Note: the PDK is modified. The flow below ran on IHP SG13G2 with a modified .lib file, in which the cells' delays, pin capacitances and power were randomly rescaled. The results are therefore not those of the original IHP SG13G2. The other PDK files (.lef, .gds, wire RC) are unchanged.

`src/rtl/uart_pkg.sv`:
```
// Shared UART definitions: frame state encoding, parity modes and the parity helper.
// Used by uart_tx_frame and intended for the matching receiver.
package uart_pkg;

    typedef enum logic [2:0] {
        ST_IDLE,
        ST_START,
        ST_DATA,
        ST_PARITY,
        ST_STOP
    } uart_state_e;

    localparam int PARITY_NONE = 0;
    localparam int PARITY_ODD  = 1;
    localparam int PARITY_EVEN = 2;

    // Data is zero-extended to 9 bits; the extra zeros leave the XOR unchanged.
    function automatic logic parity_bit(input logic [8:0] d, input int mode);
        return (mode == PARITY_ODD) ? ~^d : ^d;
    endfunction

endpackage

```
`src/rtl/uart_baud_gen.sv`:
```
// Per-bit cycle counter. Counts 0..CYCLES_PER_BIT-1 while enabled and strobes
// bit_end on the last cycle of each bit time. clr restarts the bit time.
module uart_baud_gen #(
    parameter int CYCLES_PER_BIT = 434
) (
    input  logic clk_50M,
    input  logic rst_n,
    input  logic en,
    input  logic clr,
    output logic bit_end
);

    localparam int CNT_W = $clog2(CYCLES_PER_BIT);
    localparam logic [CNT_W-1:0] LAST = CNT_W'(CYCLES_PER_BIT - 1);

    logic [CNT_W-1:0] cnt_q;

    // Bit-time counter, wraps on each bit boundary.
    always_ff @(posedge clk_50M or negedge rst_n) begin
        if (!rst_n)
            cnt_q <= '0;
        else if (clr)
            cnt_q <= '0;
        else if (en)
            cnt_q <= (cnt_q == LAST) ? '0 : cnt_q + 1'b1;
    end

    assign bit_end = en && (cnt_q == LAST);

endmodule

```
`src/rtl/uart_tx_frame.sv`:
```
// Parametrised UART transmitter: START, DATA_BITS data (LSB first), optional
// parity, STOP_BITS stop bits; every bit lasts CLK_FREQ/BAUD_RATE clocks.
// Optional feature macro: UART_TX_PARITY_EN (adds the PARITY state; when
// undefined the PARITY parameter is ignored and no parity bit is sent).
module uart_tx_frame
    import uart_pkg::*;
#(
    parameter int CLK_FREQ  = 50_000_000,
    parameter int BAUD_RATE = 115200,
    parameter int DATA_BITS = 8,
    parameter int STOP_BITS = 1,
    parameter int PARITY    = 0
) (
    input  logic                 clk_50M,
    input  logic                 rst_n,
    input  logic [DATA_BITS-1:0] tx_data,
    input  logic                 tx_valid,
    output logic                 tx_ready,
    output logic                 tx,
    output logic                 tx_busy,
    output logic                 tx_done
);

    localparam int CYCLES_PER_BIT = CLK_FREQ / BAUD_RATE;
    localparam logic [3:0] LAST_DATA = 4'(DATA_BITS - 1);
    localparam logic [3:0] LAST_STOP = 4'(STOP_BITS - 1);

    if (CYCLES_PER_BIT < 2) begin : g_bad_cpb
        $error("uart_tx_frame: CLK_FREQ/BAUD_RATE must be at least 2");
    end
    if (DATA_BITS < 5 || DATA_BITS > 9) begin : g_bad_data
        $error("uart_tx_frame: DATA_BITS must be 5..9");
    end
    if (STOP_BITS != 1 && STOP_BITS != 2) begin : g_bad_stop
        $error("uart_tx_frame: STOP_BITS must be 1 or 2");
    end
    if (PARITY < PARITY_NONE || PARITY > PARITY_EVEN) begin : g_bad_par
        $error("uart_tx_frame: PARITY must be 0, 1 or 2");
    end

    uart_state_e          state_q, state_d;
    logic [DATA_BITS-1:0] shreg_q, shreg_d;
    logic [3:0]           idx_q, idx_d;
    logic                 tx_d, done_d;
    logic                 handshake, bit_end;

    assign tx_ready  = (state_q == ST_IDLE);
    assign tx_busy   = ~tx_ready;
    assign handshake = tx_valid && tx_ready;

    uart_baud_gen #(.CYCLES_PER_BIT(CYCLES_PER_BIT)) u_baud (
        .clk_50M (clk_50M),
        .rst_n   (rst_n),
        .en      (state_q != ST_IDLE),
        .clr     (handshake),
        .bit_end (bit_end)
    );

`ifdef UART_TX_PARITY_EN
    localparam bit PAR_ON = (PARITY != PARITY_NONE);
    logic par_q;

    // Parity of the captured word, latched with it.
    always_ff @(posedge clk_50M or negedge rst_n) begin
        if (!rst_n)
            par_q <= 1'b0;
        else if (handshake)
            par_q <= parity_bit(9'(tx_data), PARITY);
    end
`endif

    // State register.
    always_ff @(posedge clk_50M or negedge rst_n) begin
        if (!rst_n)
            state_q <= ST_IDLE;
        else
            state_q <= state_d;
    end

    // Next-state logic: every state advances on a bit boundary.
    always_comb begin
        state_d = state_q;
        case (state_q)
            ST_IDLE:  if (tx_valid) state_d = ST_START;
            ST_START: if (bit_end)  state_d = ST_DATA;
            ST_DATA:  if (bit_end && idx_q == LAST_DATA) begin
`ifdef UART_TX_PARITY_EN
                state_d = PAR_ON ? ST_PARITY : ST_STOP;
`else
                state_d = ST_STOP;
`endif
            end
`ifdef UART_TX_PARITY_EN
            ST_PARITY: if (bit_end) state_d = ST_STOP;
`endif
            ST_STOP:  if (bit_end && idx_q == LAST_STOP) state_d = ST_IDLE;
            default:  state_d = ST_IDLE;
        endcase
    end

    // Output logic: next datapath values and the line level of the next state,
    // so tx changes on the same edge as the state.
    always_comb begin
        shreg_d = shreg_q;
        idx_d   = idx_q;
        done_d  = 1'b0;
        if (handshake) begin
            shreg_d = tx_data;
            idx_d   = '0;
        end else if (bit_end && (state_q == ST_DATA || state_q == ST_STOP)) begin
            idx_d = (state_d != state_q) ? 4'd0 : idx_q + 4'd1;
            if (state_q == ST_DATA)
                shreg_d = shreg_q >> 1;
        end
        if (state_q == ST_STOP && state_d == ST_IDLE)
            done_d = 1'b1;
        case (state_d)
            ST_START:  tx_d = 1'b0;
            ST_DATA:   tx_d = shreg_d[0];
`ifdef UART_TX_PARITY_EN
            ST_PARITY: tx_d = par_q;
`endif
            default:   tx_d = 1'b1;
        endcase
    end

    // Datapath and registered outputs.
    always_ff @(posedge clk_50M or negedge rst_n) begin
        if (!rst_n) begin
            shreg_q <= '0;
            idx_q   <= '0;
            tx      <= 1'b1;
            tx_done <= 1'b0;
        end else begin
            shreg_q <= shreg_d;
            idx_q   <= idx_d;
            tx      <= tx_d;
            tx_done <= done_d;
        end
    end

endmodule

```
`config.mk`:
```
export PLATFORM = ihp-sg13g2
export DESIGN_NAME = uart_tx_frame
export DESIGN_NICKNAME = d
export VERILOG_FILES = /design/src/rtl/uart_pkg.sv /design/src/rtl/uart_baud_gen.sv /design/src/rtl/uart_tx_frame.sv
export SDC_FILE = /design/constraint.sdc
export NUM_CORES = 1
export LEC_CHECK = 0
export ABC_AREA = 0
export ABC_CLOCK_PERIOD_IN_PS = 1600
export BUFFER_PORTS_ARGS = -buffer_cell sg13g2_buf_1
export CAP_MARGIN = 15
export CELL_PAD_IN_SITES_DETAIL_PLACEMENT = 1
export CELL_PAD_IN_SITES_GLOBAL_PLACEMENT = 2
export CORE_MARGIN = 20
export CORE_UTILIZATION = 39
export DETAILED_ROUTE_END_ITERATION = 16
export HOLD_SLACK_MARGIN = 0.1
export LIB_FILES = /design/modified/sg13g2_stdcell_typ_1p20V_25C.lib
export PLACE_DENSITY = 0.89
export SKIP_LAST_GASP = 1
export SYNTH_ARGS = -nofsm -noshare
export SYNTH_HDL_FRONTEND = slang
export SYNTH_SLANG_ARGS = --single-unit
```
`constraint.sdc`:
```
create_clock -name clk_50M -period 1.6 [get_ports clk_50M]
set_input_delay 0.16 -clock clk_50M [delete_from_list [all_inputs] [get_ports clk_50M]]
set_output_delay 0.16 -clock clk_50M [all_outputs]
set_load 0.01 [all_outputs]
```
`ihp-sg13g2_excerpts/config.mk`:
```
# Excerpt of ihp-sg13g2/config.mk
# The design's config.mk overrides what is set with ?=.
export DONT_USE_CELLS += \
sg13g2_lgcp_1 \
sg13g2_sighold \
sg13g2_slgcp_1 \
sg13g2_dfrbp_2
export MIN_ROUTING_LAYER    ?= Metal2
export MAX_ROUTING_LAYER    ?= Metal5
```
`ihp-sg13g2_excerpts/tech.lef`:
```
# Excerpt of ihp-sg13g2/lef/sg13g2_tech.lef
LAYER Metal2
  TYPE ROUTING ;
  DIRECTION VERTICAL ;
  PITCH 0.48 ;
  WIDTH 0.20 ;
END Metal2
LAYER Metal3
  TYPE ROUTING ;
  DIRECTION HORIZONTAL ;
  PITCH 0.42 ;
  WIDTH 0.20 ;
END Metal3
LAYER Metal4
  TYPE ROUTING ;
  DIRECTION VERTICAL ;
  PITCH 0.48 ;
  WIDTH 0.20 ;
END Metal4
LAYER Metal5
  TYPE ROUTING ;
  DIRECTION HORIZONTAL ;
  PITCH 0.42 ;
  WIDTH 0.20 ;
END Metal5
# Excerpt of ihp-sg13g2/lef/sg13g2_stdcell.lef
SITE CoreSite
  CLASS CORE ;
  SIZE 0.48 BY 3.78 ;
END CoreSite
```
`ihp-sg13g2_excerpts/setRC.tcl`:
```
# Excerpt of ihp-sg13g2/setRC.tcl
# kohm/um and pF/um, for estimates until the routed wires are extracted.
set_layer_rc -layer Metal2 -resistance 2.53519E-03 -capacitance 1.69121E-04
set_layer_rc -layer Metal3 -resistance 1.54329E-03 -capacitance 1.82832E-04
set_layer_rc -layer Metal4 -resistance 6.31424E-04 -capacitance 1.66454E-04
set_layer_rc -layer Metal5 -resistance 6.84051E-04 -capacitance 8.57431E-05
set_wire_rc -signal -resistance 2.07259E-03 -capacitance 1.73072E-04
set_wire_rc -clock -resistance 2.48603E-03 -capacitance 1.44812E-04
```
`ihp-sg13g2_excerpts/modified/cells.lib`:
```
/* Modified .lib (not the original IHP SG13G2 values) */
/* An excerpt, not the whole library; the values are the modified ones that the flow read. Cells:
   for some kinds of gate, the type with the most instances after synthesis (run 1). Some cells of
   the worst setup path after layout (run 1) are included. Some of that path's arcs have their delay
   table, with only the index points near the path's slews and loads. Where several tables fit an
   arc's edges, the slowest sets its delay; tables that set no delay on this path are left out.
   Further tables are examples, with their first few index points only. Everything else is left out.
   */
/* /design/modified/sg13g2_stdcell_typ_1p20V_25C.lib (modified) */
library (sg13g2_stdcell_typ_1p20V_25C) {
  delay_model : table_lookup;
  capacitive_load_unit (1,pf);
  leakage_power_unit : "1pW";
  time_unit : "1ns";
  voltage_unit : "1V";
  input_threshold_pct_fall : 50;
  input_threshold_pct_rise : 50;
  nom_voltage : 1.2;
  output_threshold_pct_fall : 50;
  output_threshold_pct_rise : 50;
  slew_lower_threshold_pct_fall : 20;
  slew_lower_threshold_pct_rise : 20;
  slew_upper_threshold_pct_fall : 80;
  slew_upper_threshold_pct_rise : 80;
  power_lut_template (POWER_7x7ds1) {
    variable_1 : input_transition_time;
    variable_2 : total_output_net_capacitance;
  }
  lu_table_template (TIMING_DELAY_7x7ds1) {
    variable_1 : input_net_transition;
    variable_2 : total_output_net_capacitance;
  }
  power_lut_template (passive_POWER_7x1ds1) {
    variable_1 : input_transition_time;
  }
  cell (sg13g2_a21oi_1) {
    area : 9.072;
    cell_leakage_power : 193.466;
    pin (Y) {
      direction : "output";
      function : "!((A1*A2)+B1)";
      timing () {
        related_pin : "A1";
        timing_sense : negative_unate;
        timing_type : combinational;
        cell_rise (TIMING_DELAY_7x7ds1) {
          index_1 ("0.0186, 0.0966, 0.174");
          index_2 ("0.001, 0.0234, 0.039");
          values ( \
            "0.0492557, 0.187638, 0.282173", \
            "0.0762802, 0.22172, 0.3167", \
            "0.0910734, 0.250375, 0.346563" \
          );
        }
      }
    }
    pin (A1) {
      direction : "input";
      capacitance : 0.00274267;
    }
    pin (A2) {
      direction : "input";
      capacitance : 0.00277504;
    }
    pin (B1) {
      direction : "input";
      capacitance : 0.00261924;
    }
  }
  cell (sg13g2_and2_1) {
    area : 9.072;
    cell_leakage_power : 110.088;
    pin (X) {
      direction : "output";
      function : "(A*B)";
      timing () {
        related_pin : "B";
        timing_sense : positive_unate;
        timing_type : combinational;
        cell_rise (TIMING_DELAY_7x7ds1) {
          index_1 ("0.0966, 0.174");
          index_2 ("0.039, 0.0648");
          values ( \
            "0.18065, 0.240832", \
            "0.19941, 0.259702" \
          );
        }
      }
    }
    pin (A) {
      direction : "input";
      capacitance : 0.00223745;
    }
    pin (B) {
      direction : "input";
      capacitance : 0.00223179;
    }
  }
  cell (sg13g2_buf_2) {
    area : 9.072;
    cell_leakage_power : 156.129;
    pin (X) {
      direction : "output";
      function : "A";
      timing () {
        related_pin : "A";
        timing_sense : positive_unate;
        timing_type : combinational;
        cell_rise (TIMING_DELAY_7x7ds1) {
          index_1 ("0.0966, 0.174, 0.3294");
          index_2 ("0.001, 0.0468, 0.078");
          values ( \
            "0.128107, 0.225671, 0.285563", \
            "0.161294, 0.260888, 0.320872", \
            "0.209325, 0.314712, 0.37372" \
          );
        }
      }
    }
    pin (A) {
      direction : "input";
      capacitance : 0.00311692;
    }
  }
  cell (sg13g2_dfrbpq_1) {
    area : 48.9888;
    cell_leakage_power : 484.99;
    pin (Q) {
      direction : "output";
      function : "IQ";
      timing () {
        related_pin : "CLK";
        timing_sense : non_unate;
        timing_type : rising_edge;
        cell_rise (TIMING_DELAY_7x7ds1) {
          index_1 ("0.0186, 0.0966");
          index_2 ("0.001, 0.0234, 0.039, 0.0648");
          values ( \
            "0.165691, 0.234849, 0.280764, 0.356947", \
            "0.205516, 0.275284, 0.321322, 0.397125" \
          );
        }
      }
    }
    pin (CLK) {
      direction : "input";
      capacitance : 0.0026035;
      internal_power () {
        rise_power (passive_POWER_7x1ds1) {
          index_1 ("0.0186, 0.0966");
          values ( \
            "0.0176749, 0.0170568" \
          );
        }
      }
    }
    pin (D) {
      direction : "input";
      capacitance : 0.00133444;
    }
    pin (RESET_B) {
      direction : "input";
      capacitance : 0.00478146;
    }
    ff (IQ,IQN) {
      clear : "RESET_B'";
      clocked_on : "CLK";
      next_state : "D";
    }
  }
  cell (sg13g2_inv_1) {
    area : 5.4432;
    cell_leakage_power : 49.7725;
    pin (Y) {
      direction : "output";
      function : "!(A)";
      timing () {
        related_pin : "A";
        timing_sense : negative_unate;
        timing_type : combinational;
        cell_rise (TIMING_DELAY_7x7ds1) {
          index_1 ("0.0186, 0.0966, 0.174");
          index_2 ("0.001, 0.0234, 0.039");
          values ( \
            "0.0176856, 0.0730113, 0.110198", \
            "0.0342567, 0.109546, 0.148214", \
            "0.042535, 0.138486, 0.181664" \
          );
        }
      }
    }
    pin (A) {
      direction : "input";
      capacitance : 0.00309685;
    }
  }
  cell (sg13g2_mux2_1) {
    area : 18.144;
    cell_leakage_power : 367.045;
    pin (X) {
      direction : "output";
      function : "(!S*A0)+(S*A1)";
      timing () {
        related_pin : "S";
        timing_sense : negative_unate;
        timing_type : combinational;
        when : "(A0 * !A1)";
        cell_fall (TIMING_DELAY_7x7ds1) {
          index_1 ("0.0966, 0.174");
          index_2 ("0.001, 0.0234, 0.039");
          values ( \
            "0.125554, 0.173738, 0.2002", \
            "0.141084, 0.189182, 0.215752" \
          );
        }
      }
    }
    pin (A0) {
      direction : "input";
      capacitance : 0.0035591;
    }
    pin (A1) {
      direction : "input";
      capacitance : 0.0036923;
    }
    pin (S) {
      direction : "input";
      capacitance : 0.0064644;
    }
  }
  cell (sg13g2_nand2_1) {
    area : 7.2576;
    cell_leakage_power : 118.619;
    pin (Y) {
      direction : "output";
      function : "!(A*B)";
      internal_power () {
        related_pin : "B";
        rise_power (POWER_7x7ds1) {
          index_1 ("0.0186, 0.0966");
          index_2 ("0.001, 0.0234");
          values ( \
            "0.00199488, 0.00214576", \
            "0.00183887, 0.00200654" \
          );
        }
      }
    }
    pin (A) {
      direction : "input";
      capacitance : 0.0026262;
    }
    pin (B) {
      direction : "input";
      capacitance : 0.00271009;
    }
  }
  cell (sg13g2_nand3b_1) {
    area : 12.7008;
    pin (Y) {
      direction : "output";
      function : "!(!A_N*B*C)";
      timing () {
        related_pin : "B";
        timing_sense : negative_unate;
        timing_type : combinational;
        cell_fall (TIMING_DELAY_7x7ds1) {
          index_1 ("0.0966, 0.174, 0.3294");
          index_2 ("0.001, 0.0234, 0.039");
          values ( \
            "0.104526, 0.291461, 0.412448", \
            "0.126441, 0.331582, 0.454799", \
            "0.15646, 0.400829, 0.533385" \
          );
        }
      }
    }
    pin (A_N) {
      direction : "input";
      capacitance : 0.00202253;
    }
    pin (B) {
      direction : "input";
      capacitance : 0.00270551;
    }
    pin (C) {
      direction : "input";
      capacitance : 0.00272075;
    }
  }
  cell (sg13g2_nor2_1) {
    area : 7.2576;
    cell_leakage_power : 73.8019;
    pin (Y) {
      direction : "output";
      function : "!(A+B)";
    }
    pin (A) {
      direction : "input";
      capacitance : 0.00328393;
    }
    pin (B) {
      direction : "input";
      capacitance : 0.00315258;
    }
  }
  cell (sg13g2_nor4_2) {
    area : 21.7728;
    pin (Y) {
      direction : "output";
      function : "!(A+B+C+D)";
      timing () {
        related_pin : "D";
        timing_sense : negative_unate;
        timing_type : combinational;
        cell_rise (TIMING_DELAY_7x7ds1) {
          index_1 ("0.0186, 0.0966, 0.174");
          index_2 ("0.001, 0.0468");
          values ( \
            "0.082191, 0.448686", \
            "0.114229, 0.482501", \
            "0.137821, 0.518544" \
          );
        }
      }
    }
    pin (A) {
      direction : "input";
      capacitance : 0.00621959;
    }
    pin (B) {
      direction : "input";
      capacitance : 0.00617453;
    }
    pin (C) {
      direction : "input";
      capacitance : 0.00612582;
    }
    pin (D) {
      direction : "input";
      capacitance : 0.00597669;
    }
  }
  cell (sg13g2_o21ai_1) {
    area : 9.072;
    cell_leakage_power : 215.288;
    pin (Y) {
      direction : "output";
      function : "!((A1+A2)*B1)";
      timing () {
        related_pin : "A1";
        timing_sense : negative_unate;
        timing_type : combinational;
        cell_rise (TIMING_DELAY_7x7ds1) {
          index_1 ("0.0186, 0.0966");
          index_2 ("0.001, 0.0234");
          values ( \
            "0.0501311, 0.16772", \
            "0.0715112, 0.192024" \
          );
        }
      }
      internal_power () {
        related_pin : "B1";
        rise_power (POWER_7x7ds1) {
          index_1 ("0.0186, 0.0966, 0.174");
          index_2 ("0.001, 0.0234, 0.039");
          values ( \
            "0.00176066, 0.00229458, 0.00228666", \
            "0.00160122, 0.0020492, 0.00208971", \
            "0.00175537, 0.00189881, 0.00204057" \
          );
        }
      }
    }
    pin (A1) {
      direction : "input";
      capacitance : 0.00343898;
    }
    pin (A2) {
      direction : "input";
      capacitance : 0.00340741;
    }
    pin (B1) {
      direction : "input";
      capacitance : 0.00327382;
    }
  }
  cell (sg13g2_or2_1) {
    area : 9.072;
    cell_leakage_power : 163.151;
    pin (X) {
      direction : "output";
      function : "(A+B)";
      timing () {
        related_pin : "A";
        timing_sense : positive_unate;
        timing_type : combinational;
        cell_rise (TIMING_DELAY_7x7ds1) {
          index_1 ("0.0186, 0.0966, 0.174");
          index_2 ("0.001, 0.0234, 0.039");
          values ( \
            "0.0704584, 0.152926, 0.207217", \
            "0.116913, 0.200035, 0.254393", \
            "0.146871, 0.23108, 0.285386" \
          );
        }
      }
    }
    pin (A) {
      direction : "input";
      capacitance : 0.00229594;
    }
    pin (B) {
      direction : "input";
      capacitance : 0.00213632;
    }
  }
  cell (sg13g2_xnor2_1) {
    area : 14.5152;
    cell_leakage_power : 323.313;
    pin (Y) {
      direction : "output";
      function : "!(A^B)";
      timing () {
        related_pin : "A";
        timing_sense : non_unate;
        timing_type : combinational;
        cell_rise (TIMING_DELAY_7x7ds1) {
          index_1 ("0.0186, 0.0966, 0.174");
          index_2 ("0.001, 0.0234, 0.039");
          values ( \
            "0.0440608, 0.150996, 0.223841", \
            "0.0663696, 0.177052, 0.250192", \
            "0.0802282, 0.199557, 0.273329" \
          );
        }
      }
    }
    pin (A) {
      direction : "input";
      capacitance : 0.00528448;
    }
    pin (B) {
      direction : "input";
      capacitance : 0.00478301;
    }
  }
}
```
# results with the modified .lib
### Cells and area after synthesis (run 1), for the excerpt's cell types

Instances and area
* dfrbpq_1: number 26, area 1273.7 µm²
* nand2_1: number 25, area 181.4 µm²
* o21ai_1: number 15, area 136.1 µm²
* a21oi_1: number 8, area 72.6 µm²
* nor2_1: number 8, area 58.1 µm²
* inv_1: number 7, area 38.1 µm²
* and2_1: number 4, area 36.3 µm²
* mux2_1: number 3, area 54.4 µm²
* nand3b_1: number 2, area 25.4 µm²
* buf_2: number 2, area 18.1 µm²
* or2_1: number 2, area 18.1 µm²
* nor4_2: number 1, area 21.8 µm²
* xnor2_1: number 1, area 14.5 µm²
* types not in the excerpt (18): number 48, area 549.5 µm²
* all cells: number 152, area 2498.2 µm²

### Cell delays on the worst setup path of the routed design (run 1)

Loads are pin plus wire capacitance. Wire resistance can move a delay away from a plain table lookup.

* path type: register -> register
* launch clock arrival: 0.2747 ns

Arcs
* dfrbpq_1: pins CLK to Q, transitions rise to rise, wire delay to the input 0.0000 ns, input slew 0.0636 ns, fanout 7, output load 0.0270 pF, cell delay 0.2684 ns
* nand3b_1: pins B to Y, transitions rise to fall, wire delay to the input 0.0003 ns, input slew 0.1221 ns, fanout 2, output load 0.0125 pF, cell delay 0.2106 ns
* nor4_2: pins D to Y, transitions fall to rise, wire delay to the input 0.0001 ns, input slew 0.1708 ns, fanout 4, output load 0.0172 pF, cell delay 0.2712 ns
* buf_2: pins A to X, transitions rise to rise, wire delay to the input 0.0002 ns, input slew 0.2758 ns, fanout 6, output load 0.0306 pF, cell delay 0.2592 ns
* and2_1: pins B to X, transitions rise to rise, wire delay to the input 0.0005 ns, input slew 0.1061 ns, fanout 8, output load 0.0412 pF, cell delay 0.1877 ns
* mux2_1: pins S to X, transitions rise to fall, wire delay to the input 0.0003 ns, input slew 0.1463 ns, fanout 2, output load 0.0100 pF, cell delay 0.1548 ns
* a21oi_1: pins A1 to Y, transitions fall to rise, wire delay to the input 0.0001 ns, input slew 0.0392 ns, fanout 1, output load 0.0020 pF, cell delay 0.0628 ns

* arrival: 1.6910 ns
* data required time: 1.7492 ns
* setup slack: 0.0582 ns

# results with the modified .lib
==> impl_metrics.env, run 1 <==
export IMPL_worst_path_max_delay_cell="dfrbpq_1"
export IMPL_drt_initial_drc_count=83
export IMPL_max_clock_freq_mhz=649
export IMPL_period_share_pct=96.4
export IMPL_cts_num_sinks=26
export IMPL_status="finished clean"
export IMPL_antennaDiodeCount=0
export IMPL_rsz0062_at_grt="yes"
export IMPL_placedCellCount=171
export IMPL_pin_count=15
export IMPL_nWellTaps=0
export IMPL_grtUsagemetal4_pct=0.134
export IMPL_fin_nets=194
export IMPL_worst_slew_pin_slew_ps=451
export IMPL_die_w_um=120
export IMPL_yosys_area_share_simple_pct=24.8
export IMPL_cts_tree="built"
export IMPL_syn_avg_cell_area_um2=16.4
export IMPL_drc_errors=0
export IMPL_pre_cts_ws_ps=70.9
export IMPL_synth_comb_area_leader="simple AND/OR/NAND/NOR gates"
export IMPL_grt_max_degree=9
export IMPL_finalPower_uw=1710
export IMPL_crit_end="tx"
export IMPL_htreeDepth=2
export IMPL_port_buffers=14
export IMPL_maxCapViolCount=0
export IMPL_crit_path_max_incr_delay_ps=270
export IMPL_leakagePower_uw=0.286
export IMPL_whs_ps=122
export IMPL_end_kind="flip-flop"
export IMPL_overflow=0
export IMPL_synth_commonest_cells="dfrbpq_1 (26), nand2_1 (25), o21ai_1 (15)"
export IMPL_syn_to_final_growth_pct=10.5
export IMPL_setup_viol=0
export IMPL_drv_fanout=0
export IMPL_reg2reg_to="tx"
export IMPL_cts_reportedPaths_clkPinSlew_ps=60
export IMPL_die_y_um=120
export IMPL_finalCriticalPeriod_ps=1540
export IMPL_p_per_area_nw_per_um2=620
export IMPL_initial_utilization_pct=41.5
export IMPL_cts_buffer_depth=2
export IMPL_multi_input_area_um2=1120
export IMPL_synth_area_mux_share_pct=2.18
export IMPL_route_vias_total=1186
export IMPL_yosysMostFrequentCell="dfrbpq_1"
export IMPL_seqCellArea_um2=1280
export IMPL_cts_buffers=5
export IMPL_irDropWorstVdd_uv=6420
export IMPL_ys_types=31
export IMPL_synthesis_area_um2=2500
export IMPL_p_sw_share_pct=8.89
export IMPL_worstPathMaxFanout=8
export IMPL_hold_viol_final=0
export IMPL_worstSetupPathType="reg2reg"
export IMPL_setup_tns_ps=0
export IMPL_internal_power_uw=1560
export IMPL_top_usage_layer="Metal2"
export IMPL_synth_top_area_share_pct=51.0
export IMPL_syn_nets=163
export IMPL_p_switching_uw=152
export IMPL_routed_wl_um=4800
export IMPL_instances_no_fill=183
export IMPL_yosysWarnings=1
export IMPL_synth_xor_area_share_pct=1.16
export IMPL_use_metal3_pct=7.16
export IMPL_use_metal2_pct=12.4
export IMPL_reg2reg_depth=6
export IMPL_crit_start="u_baud.cnt_q[0]"
export IMPL_ys_seq_area_share_pct=51.0
export IMPL_start_kind="flip-flop"
export IMPL_ys_seq_elements=26
export IMPL_dp_hpwl_um=3650
export IMPL_avgViaCountPerCell=6.48
export IMPL_p_clk_share_pct=19.6
export IMPL_fin_ws_ps=58.2
export IMPL_grt_pass1_vias=1280
export IMPL_yosysTopAreaCell="dfrbpq_1"
export IMPL_drtPass1Iterations=4
export IMPL_clock_latency_ps=280
export IMPL_globalplace_congestion=0.480
export IMPL_relSlewSlack_pct=82.0
export IMPL_drt_wirelength_per_cell_um=26.2
export IMPL_ant_nets=0
export IMPL_synth_compound_area_share_pct=16.5
export IMPL_synth_cells=152
export IMPL_n_fill_cell=426
export IMPL_cp_required_ps=1750
export IMPL_cp_arrival_ps=1690
export IMPL_synth_ff_type="dfrbpq_1"
export IMPL_netlist_top_cells_area="dfrbpq_1 (51%), nand2_1 (7.3%), o21ai_1 (5.4%)"
export IMPL_grt_util_all_layers_pct=4.74
export IMPL_grt_antenna_before_repair=0
export IMPL_num_rows=20
export IMPL_core_um2=6020
export IMPL_seq_power_share_pct=79.2
export IMPL_worstReg2RegStart="u_baud.cnt_q[0]"
export IMPL_grt_pass1_wl_um=7580
export IMPL_drv_slew=0
export IMPL_crit_chain="nand3b_1, nor4_2, buf_2, and2_1, mux2_1, a21oi_1"
export IMPL_drive_above_1_share_pct=9.84
export IMPL_clockRootBuffer="buf_4"
export IMPL_min_path_type="in2reg"
export IMPL_combPwrFrac_pct=1.2
export IMPL_die_area_um2=14400
export IMPL_rrSetupSlack_ps=60
export IMPL_finClkSkew_ps=6.00
## cells by family (layout without fill, tap and decap cells)
group                  Yosys count  in the layout
flip-flops                      26             26
XOR/XNOR                         2              2
AND/OR/NAND/NOR                 69             69
multiplexers                     3              3
buffers and inverters           13             44
AO/OA/AOI/OAI                   39             39
## power by group through the flow
stage	Combinational [uW]	Clock, uW	Sequential, uW
final	20.5	336	1350
after global routing	22.4	359	1350
after floorplan	0.0217	0	1380
after detailed placement	18.5	0	1380
after CTS	20.7	338	1350
after global placement	17.5	0	1380
## worst min-delay path by stage
stage | from | slack [ps] | to | depth (start not counted)
floorplan | rst_n | 260 | idx_q[0] | 0
CTS | tx_data[3] | 110 | shreg_q[3] | 3
global route | tx_data[3] | 110 | shreg_q[3] | 3
detailed placement | u_baud.cnt_q[5] | 300 | u_baud.cnt_q[5] | 2
finish | tx_data[3] | 120 | shreg_q[3] | 3
global placement | shreg_q[7] | 290 | shreg_q[7] | 2
## stage by stage
step	utilization, %	cell area, um^2
global route	45.8	2760
finish	45.8	2760
CTS	45.2	2720
detailed placement	43.4	2610
global placement	43.4	2610
floorplan	-	2500
## worst max-delay path: cells and delay by family (launching register included)
| kind | cells | cell delay (ps) |
|---|---|---|
| buffers and inverters | 1 | 260 |
| multiplexers | 1 | 150 |
| AND/OR/NAND/NOR | 3 | 670 |
| flip-flops | 1 | 270 |
| AO/OA/AOI/OAI | 1 | 60 |
## layout by cell type, fill, tap and decap left out, types with 6 or more instances in the layout
cell	netlist	layout
nor2_1	8	7
nand2_1	25	24
o21ai_1	15	15
a21oi_1	8	8
inv_1	7	7
nand3_1	6	6
buf_1	1	25
a22oi_1	6	6
dfrbpq_1	26	25
nand4_1	6	6
## sequential cells by signal, summed over array words and instances, names as in the netlist
signal        flops
tx_done           1
state_q           3
shreg_q           8
idx_q             4
tx                1
u_baud.cnt_q      9
## repair_timing
action	CTS	global route
hold buffers	1	0
resized for setup	0	6
setup endpoints to repair	1	15
endpoints found under the hold margin	1	0
setup buffers	1	3
pin swaps	1	3
## per-layer routing
metal	up-vias	wire length, um
Metal2	550	2800
Metal1	628	-
Metal3	8	1930
Metal5	-	0
Metal4	0	65
## cell type report
cell class	instances	area share [%]
Inverter	8	1.64
Sequential cell	26	46.2
Timing Repair Buffer	29	8.28
Multi-Input combinational cell	113	40.7
Clock buffer	7	3.16
No activity file was read; power rests on OpenSTA's default activity.
==> run 2, diff against run 1 <==
--- a/config.mk
+++ b/config.mk
@@ -6,17 +6,17 @@
 export NUM_CORES = 1
 export LEC_CHECK = 0
 export ABC_AREA = 0
-export ABC_CLOCK_PERIOD_IN_PS = 1600
+export ABC_CLOCK_PERIOD_IN_PS = 1330
 export BUFFER_PORTS_ARGS = -buffer_cell sg13g2_buf_1
 export CAP_MARGIN = 15
 export CELL_PAD_IN_SITES_DETAIL_PLACEMENT = 1
 export CELL_PAD_IN_SITES_GLOBAL_PLACEMENT = 2
 export CORE_MARGIN = 20
-export CORE_UTILIZATION = 39
+export CORE_UTILIZATION = 35
 export DETAILED_ROUTE_END_ITERATION = 16
 export HOLD_SLACK_MARGIN = 0.1
 export LIB_FILES = /design/modified/sg13g2_stdcell_typ_1p20V_25C.lib
-export PLACE_DENSITY = 0.89
+export PLACE_DENSITY = 0.84
 export SKIP_LAST_GASP = 1
 export SYNTH_ARGS = -nofsm -noshare
 export SYNTH_HDL_FRONTEND = slang
==> constraint.sdc (replaced) <==
create_clock -name clk_50M -period 1.33 [get_ports clk_50M]
set_input_delay 0.133 -clock clk_50M [delete_from_list [all_inputs] [get_ports clk_50M]]
set_output_delay 0.133 -clock clk_50M [all_outputs]
set_load 0.01 [all_outputs]
# results with the modified .lib
==> run 2 against run 1 <==
Against the previous run: the flow now finishes with violations (negative setup slack); non-clock buffer count is 33 higher; clock skew hardly changed; first-iteration DRC count down 52%; via count rose by 13%; clock-buffer cell count up 1; critical path type unchanged; highest routed layer unchanged; die area grew 7.6%; combinational power is 110% higher; sequential share of layout area is 6.1 points lower; register-to-register slack lost 220 ps.
==> impl_metrics.env, run 2 (synthesis gave the netlist of run 1 again) <==
export IMPL_max_clock_freq_mhz=670
export IMPL_rsz0062_at_grt="yes"
export IMPL_die_y_um=124
export IMPL_clockRootBuffer="buf_4"
export IMPL_pre_cts_ws_ps=-140
export IMPL_rrSetupSlack_ps=-160
export IMPL_crit_path_max_incr_delay_ps=240
export IMPL_largest_reg_flops=9
export IMPL_cp_required_ps=1460
export IMPL_fin_nets=227
export IMPL_crit_buf_inv=1
export IMPL_relSlewSlack_pct=86.9
export IMPL_worst_path_max_delay_cell="buf_2"
export IMPL_drtPass1Iterations=4
export IMPL_period_share_pct=112
export IMPL_min_path_type="in2reg"
export IMPL_cp_arrival_ps=1620
export IMPL_route_vias_total=1335
export IMPL_initial_utilization_pct=37.5
export IMPL_worstSetupPathType="reg2reg"
export IMPL_die_w_um=124
export IMPL_whs_ps=168
export IMPL_n_fill_cell=466
export IMPL_finalCriticalPeriod_ps=1490
export IMPL_critical_path_top_delay_family="simple AND/OR/NAND/NOR gates"
export IMPL_reg_largest_list="u_baud.cnt_q x9, shreg_q x8, idx_q x4"
export IMPL_status="complete, but fails checks"
export IMPL_end_kind="flip-flop"
export IMPL_setup_viol=15
export IMPL_drc_errors=0
export IMPL_maxCapViolCount=0
export IMPL_grt_pass1_wl_um=8640
export IMPL_routed_wl_um=5620
export IMPL_cts_num_sinks=26
export IMPL_ant_nets=0
export IMPL_cts_tree="built"
export IMPL_clock_latency_ps=290
export IMPL_violations="negative setup slack"
export IMPL_leakagePower_uw=0.300
export IMPL_syn_to_final_growth_pct=28.6
export IMPL_pin_count=15
export IMPL_setup_tns_ps=-1110
export IMPL_core_um2=6670
export IMPL_grt_max_degree=9
export IMPL_globalplace_congestion=0.474
export IMPL_grt_pass1_vias=1404
export IMPL_die_area_um2=15500
export IMPL_metal3_length_um=2220
export IMPL_p_per_area_nw_per_um2=653
export IMPL_finClkSkew_ps=5.75
export IMPL_start_kind="flip-flop"
export IMPL_cts_reportedPaths_clkPinSlew_ps=70
export IMPL_drv_slew=0
export IMPL_grt_antenna_before_repair=0
export IMPL_irDropWorstVdd_uv=6470
export IMPL_drt_wirelength_per_cell_um=25.9
export IMPL_final_cell_mix="buf_1 (47), dfrbpq_1 (18), o21ai_1 (15)"
export IMPL_worst_slew_pin_slew_ps=328
export IMPL_drive_above_1_share_pct=22.1
export IMPL_final_common_cell="buf_1"
export IMPL_hold_viol_final=0
export IMPL_wl_metal2_um=3320
export IMPL_num_rows=21
export IMPL_wl_metal4_um=78
export IMPL_nWellTaps=0
export IMPL_htreeDepth=2
export IMPL_drv_fanout=0
export IMPL_worstPathMaxFanout=8
export IMPL_antennaDiodeCount=0
export IMPL_grt_util_all_layers_pct=4.83
export IMPL_crit_chain="nand3b_1, nor4_2, buf_2, a21o_2, nand4_1, a221oi_1"
export IMPL_drt_initial_drc_count=40
export IMPL_top_layer_used="Metal4"
export IMPL_port_buffers=14
export IMPL_dp_hpwl_um=3980
export IMPL_regMostFlops="u_baud.cnt_q"
export IMPL_fin_ws_ps=-161
export IMPL_overflow=0
export IMPL_cts_buffers=5
export IMPL_avgViaCountPerCell=6.15
export IMPL_cts_buffer_depth=2
## run 2: changes by cell type in the layout (fill, tap and decap cells not counted), moves of 3 or more
cell,before,now
nand2_1,24,14
nand2_2,1,11
inv_1,7,4
dlygate4sd3_1,1,7
buf_1,25,47
dfrbpq_1,25,18
buf_8,0,4
dfrbpq_2,1,8
inv_4,0,3
## run 2: worst paths after layout
kind / depth (start not counted) / to / start
setup / recovery: 6 / idx_q[3] / u_baud.cnt_q[2]
hold / removal: 3 / shreg_q[0] / tx_data[0]
setup reg to reg: 6 / idx_q[3] / u_baud.cnt_q[2]
hold reg to reg: 2 / u_baud.cnt_q[5] / u_baud.cnt_q[5]
max in group asynchronous: 2 / u_baud.cnt_q[8] / rst_n
min in group asynchronous: 1 / shreg_q[7] / rst_n
## run 2: where the power goes
group,internal [uW],switching [uW]
Sequential,1640,0
Combinational,26.5,16.9
Clock,247,171
Total,1910,188
## run 2: tightest hold or removal path, stage by stage
cell and delay (ps):
buf_1 90, mux2_1 90, mux2_1 100
## run 2: timing repair
| item | CTS | global route |
|---|---|---|
| resized for setup | 12 | 29 |
| setup endpoints to repair | 18 | 27 |
| hold endpoints to repair | 7 | 0 |
| setup buffers | 6 | 9 |
| hold buffers | 7 | 0 |
| pin swaps | 7 | 11 |
## run 2: per-layer routing
metal | global-route usage (%) | up-vias
Metal4 | 0 | 0
Metal5 | 0 | -
Metal1 | - | 694
Metal2 | 12.9 | 621
Metal3 | 7.12 | 20
## run 2: metrics by stage
| stage | util (%) | power [uW] | instance area [um^2] | cells |
|---|---|---|---|---|
| final | 48.2 | 2100 | 3210 | 217 |
| after global routing | 48.2 | 2130 | 3210 | 217 |
| after CTS | 45.4 | 2100 | 3030 | 209 |
| after detailed placement | 41.1 | 1690 | 2740 | 188 |
| after global placement | 41.1 | 1690 | 2740 | 188 |
| after floorplan | - | 1660 | 2510 | 152 |
## run 2: area by class of cell
type	instances	area (um^2)	area share [%]
timing repair buffer	62	591	18.4
sequential	26	1290	40.1
clock buffer	8	94.3	2.94
inverter	8	61.7	1.92
multi-input combinational	113	1180	36.6
==> run 3, diff against run 2 <==
--- a/config.mk
+++ b/config.mk
@@ -11,7 +11,6 @@
 export CAP_MARGIN = 15
 export CELL_PAD_IN_SITES_DETAIL_PLACEMENT = 1
 export CELL_PAD_IN_SITES_GLOBAL_PLACEMENT = 2
-export CORE_MARGIN = 20
 export CORE_UTILIZATION = 35
 export DETAILED_ROUTE_END_ITERATION = 16
 export HOLD_SLACK_MARGIN = 0.1
@@ -21,3 +20,4 @@
 export SYNTH_ARGS = -nofsm -noshare
 export SYNTH_HDL_FRONTEND = slang
 export SYNTH_SLANG_ARGS = --single-unit
+export TNS_END_PERCENT = 30
# results with the modified .lib
==> run 3 against run 2 <==
Against the previous run: the flow still finishes with violations (negative setup slack); clock skew about the same; sequential share of layout area increased by 1.8 points; final area down 5.0%; clock-buffer cell count did not move; core utilization is 2.4 points lower; sequential power about the same; worst setup slack gained 38 ps; combinational power decreased by 19%; global-route usage increased by 0.44 points; largest cell class unchanged.
==> impl_metrics.env, run 3 (synthesis gave the netlist of run 1 again) <==
export IMPL_violations="negative setup slack"
export IMPL_start_kind="flip-flop"
export IMPL_num_rows=21
export IMPL_drv_slew=0
export IMPL_dp_hpwl_um=4020
export IMPL_seqCellArea_um2=1280
export IMPL_routed_wl_um=5250
export IMPL_worstSetupPathType="reg2reg"
export IMPL_multi_input_area_um2=1160
export IMPL_critical_path_top_delay_family="simple AND/OR/NAND/NOR gates"
export IMPL_n_fill_cell=481
export IMPL_worstPathMaxFanout=6
export IMPL_die_area_um2=14300
export IMPL_nWellTaps=0
export IMPL_finalCriticalPeriod_ps=1450
export IMPL_avgViaCountPerCell=6.21
export IMPL_fin_area_um2=3050
export IMPL_drv_fanout=0
export IMPL_maxCapViolCount=0
export IMPL_instances_no_fill=213
export IMPL_min_path_type="in2reg"
export IMPL_grt_pass1_wl_um=8420
export IMPL_worst_slew_pin_slew_ps=311
export IMPL_clock_latency_ps=280
export IMPL_cp_arrival_ps=1580
export IMPL_cts_buffers=5
export IMPL_cp_required_ps=1450
export IMPL_grt_max_degree=9
export IMPL_reg2reg_depth=6
export IMPL_die_y_um=119
export IMPL_reg_largest_list="u_baud.cnt_q x9, shreg_q x8, idx_q x4"
export IMPL_syn_to_final_growth_pct=22.2
export IMPL_hold_viol_final=0
export IMPL_ant_nets=0
export IMPL_grt_antenna_before_repair=0
export IMPL_fin_nets=223
export IMPL_relSlewSlack_pct=87.6
export IMPL_rrSetupSlack_ps=-120
export IMPL_overflow=0
export IMPL_drt_initial_drc_count=80
export IMPL_htreeDepth=2
export IMPL_setup_viol=22
export IMPL_placedCellCount=193
export IMPL_grt_pass1_vias=1354
export IMPL_max_clock_freq_mhz=688
export IMPL_final_cell_mix="buf_1 (52), dfrbpq_1 (23), nand2_1 (15), o21ai_1 (15), nand2_2 (10)"
export IMPL_setup_tns_ps=-1080
export IMPL_route_vias_total=1323
export IMPL_period_share_pct=109
export IMPL_p_per_area_nw_per_um2=681
export IMPL_globalplace_congestion=0.476
export IMPL_pin_count=15
export IMPL_cts_buffer_depth=2
export IMPL_leakagePower_uw=0.314
export IMPL_end_kind="flip-flop"
export IMPL_cts_num_sinks=26
export IMPL_initial_utilization_pct=37.5
export IMPL_hold_depth=3
export IMPL_worstReg2RegStart="u_baud.cnt_q[6]"
export IMPL_reg2reg_to="idx_q[3]"
export IMPL_worstHoldStart="tx_data[5]"
export IMPL_clockRootBuffer="buf_4"
export IMPL_cts_tree="built"
export IMPL_crit_chain="or2_1, nor4_2, buf_2, a21o_2, nand4_1, a221oi_1"
export IMPL_final_common_cell="buf_1"
export IMPL_regMostFlops="u_baud.cnt_q"
export IMPL_whs_ps=127
export IMPL_port_buffers=14
export IMPL_grt_util_all_layers_pct=5.26
export IMPL_cts_reportedPaths_clkPinSlew_ps=70
export IMPL_finClkSkew_ps=5.62
export IMPL_irDropWorstVdd_uv=4160
export IMPL_crit_path_max_incr_delay_ps=230
export IMPL_core_um2=6670
export IMPL_crit_buf_inv=1
export IMPL_drt_wirelength_per_cell_um=24.7
export IMPL_status="complete, but fails checks"
export IMPL_fin_ws_ps=-124
export IMPL_rsz0062_at_grt="yes"
export IMPL_worst_path_max_delay_cell="nor4_2"
export IMPL_drtPass1Iterations=4
export IMPL_drc_errors=0
export IMPL_drive_above_1_share_pct=14.1
export IMPL_die_w_um=119
export IMPL_place_area_um2=2780
export IMPL_whs_endpoint="shreg_q[5]"
export IMPL_antennaDiodeCount=0
export IMPL_largest_reg_flops=9
==> run 3: cell types whose count changed in the layout (fill, tap and decap cells not counted), sizes merged <==
| cell | before | now |
|---|---|---|
| buf | 63 | 61 |
| dlygate4sd3 | 7 | 5 |
==> run 3: area by class of cell <==
type                            count  share of cell area [%]
Clock buffer                        8                    3.09
Inverter                            8                    1.49
Multi-Input combinational cell    113                    38.0
Sequential cell                    26                    41.9
Timing Repair Buffer               58                    15.5
==> run 3: report_power, final <==
part           switching [uW]  total, uW  internal (uW)
sequential                  0       1630           1630
clock                     165        411            247
combinational            14.7       35.3           20.5
total                     179       2080           1900
==> run 3: per-stage QoR <==
stage | setup WS, ps | power [uW] | util (%)
finish | -124 | 2080 | 45.8
detailed placement | -181 | 1690 | 41.6
floorplan | -65.9 | 1660 | -
CTS | -104 | 2090 | 44.7
global route | -227 | 2120 | 45.8
global placement | -91.6 | 1680 | 41.6
==> run 3: how the worst max path moves through the flow <==
stage / endpoint / slack (ps) / start / cells past startpoint
after floorplan: idx_q[3] / -70 / u_baud.cnt_q[2] / 6
after global placement: tx / -90 / u_baud.cnt_q[2] / 6
after detailed placement: idx_q[3] / -180 / u_baud.cnt_q[2] / 6
after CTS: tx_ready / -100 / state_q[1] / 5
after global routing: idx_q[3] / -230 / u_baud.cnt_q[6] / 6
final: idx_q[3] / -120 / u_baud.cnt_q[6] / 6
==> run 3: layer usage <==
layer	vias up	global-route usage, %	wire length (um)
Metal2	597	14.4	2920
Metal4	0	0.133	190
Metal3	38	7.37	2140
Metal1	688	-	-
Metal5	-	0	0
==> run 3: timing repair <==
item | in CTS | in global routing
gates resized for setup | 1 | 15
setup buffers | 4 | 4
setup endpoints to repair | 19 | 27
pin swaps | 1 | 8
endpoints found under the hold margin | 5 | 0
hold buffers | 5 | 0
==> run 3: worst reg2reg max path: stages, from the launching register on <==
cell	delay (ps)
dfrbpq_2	210
or2_1	160
nor4_2	230
buf_2	230
a21o_2	160
nand4_1	130
a221oi_1	180
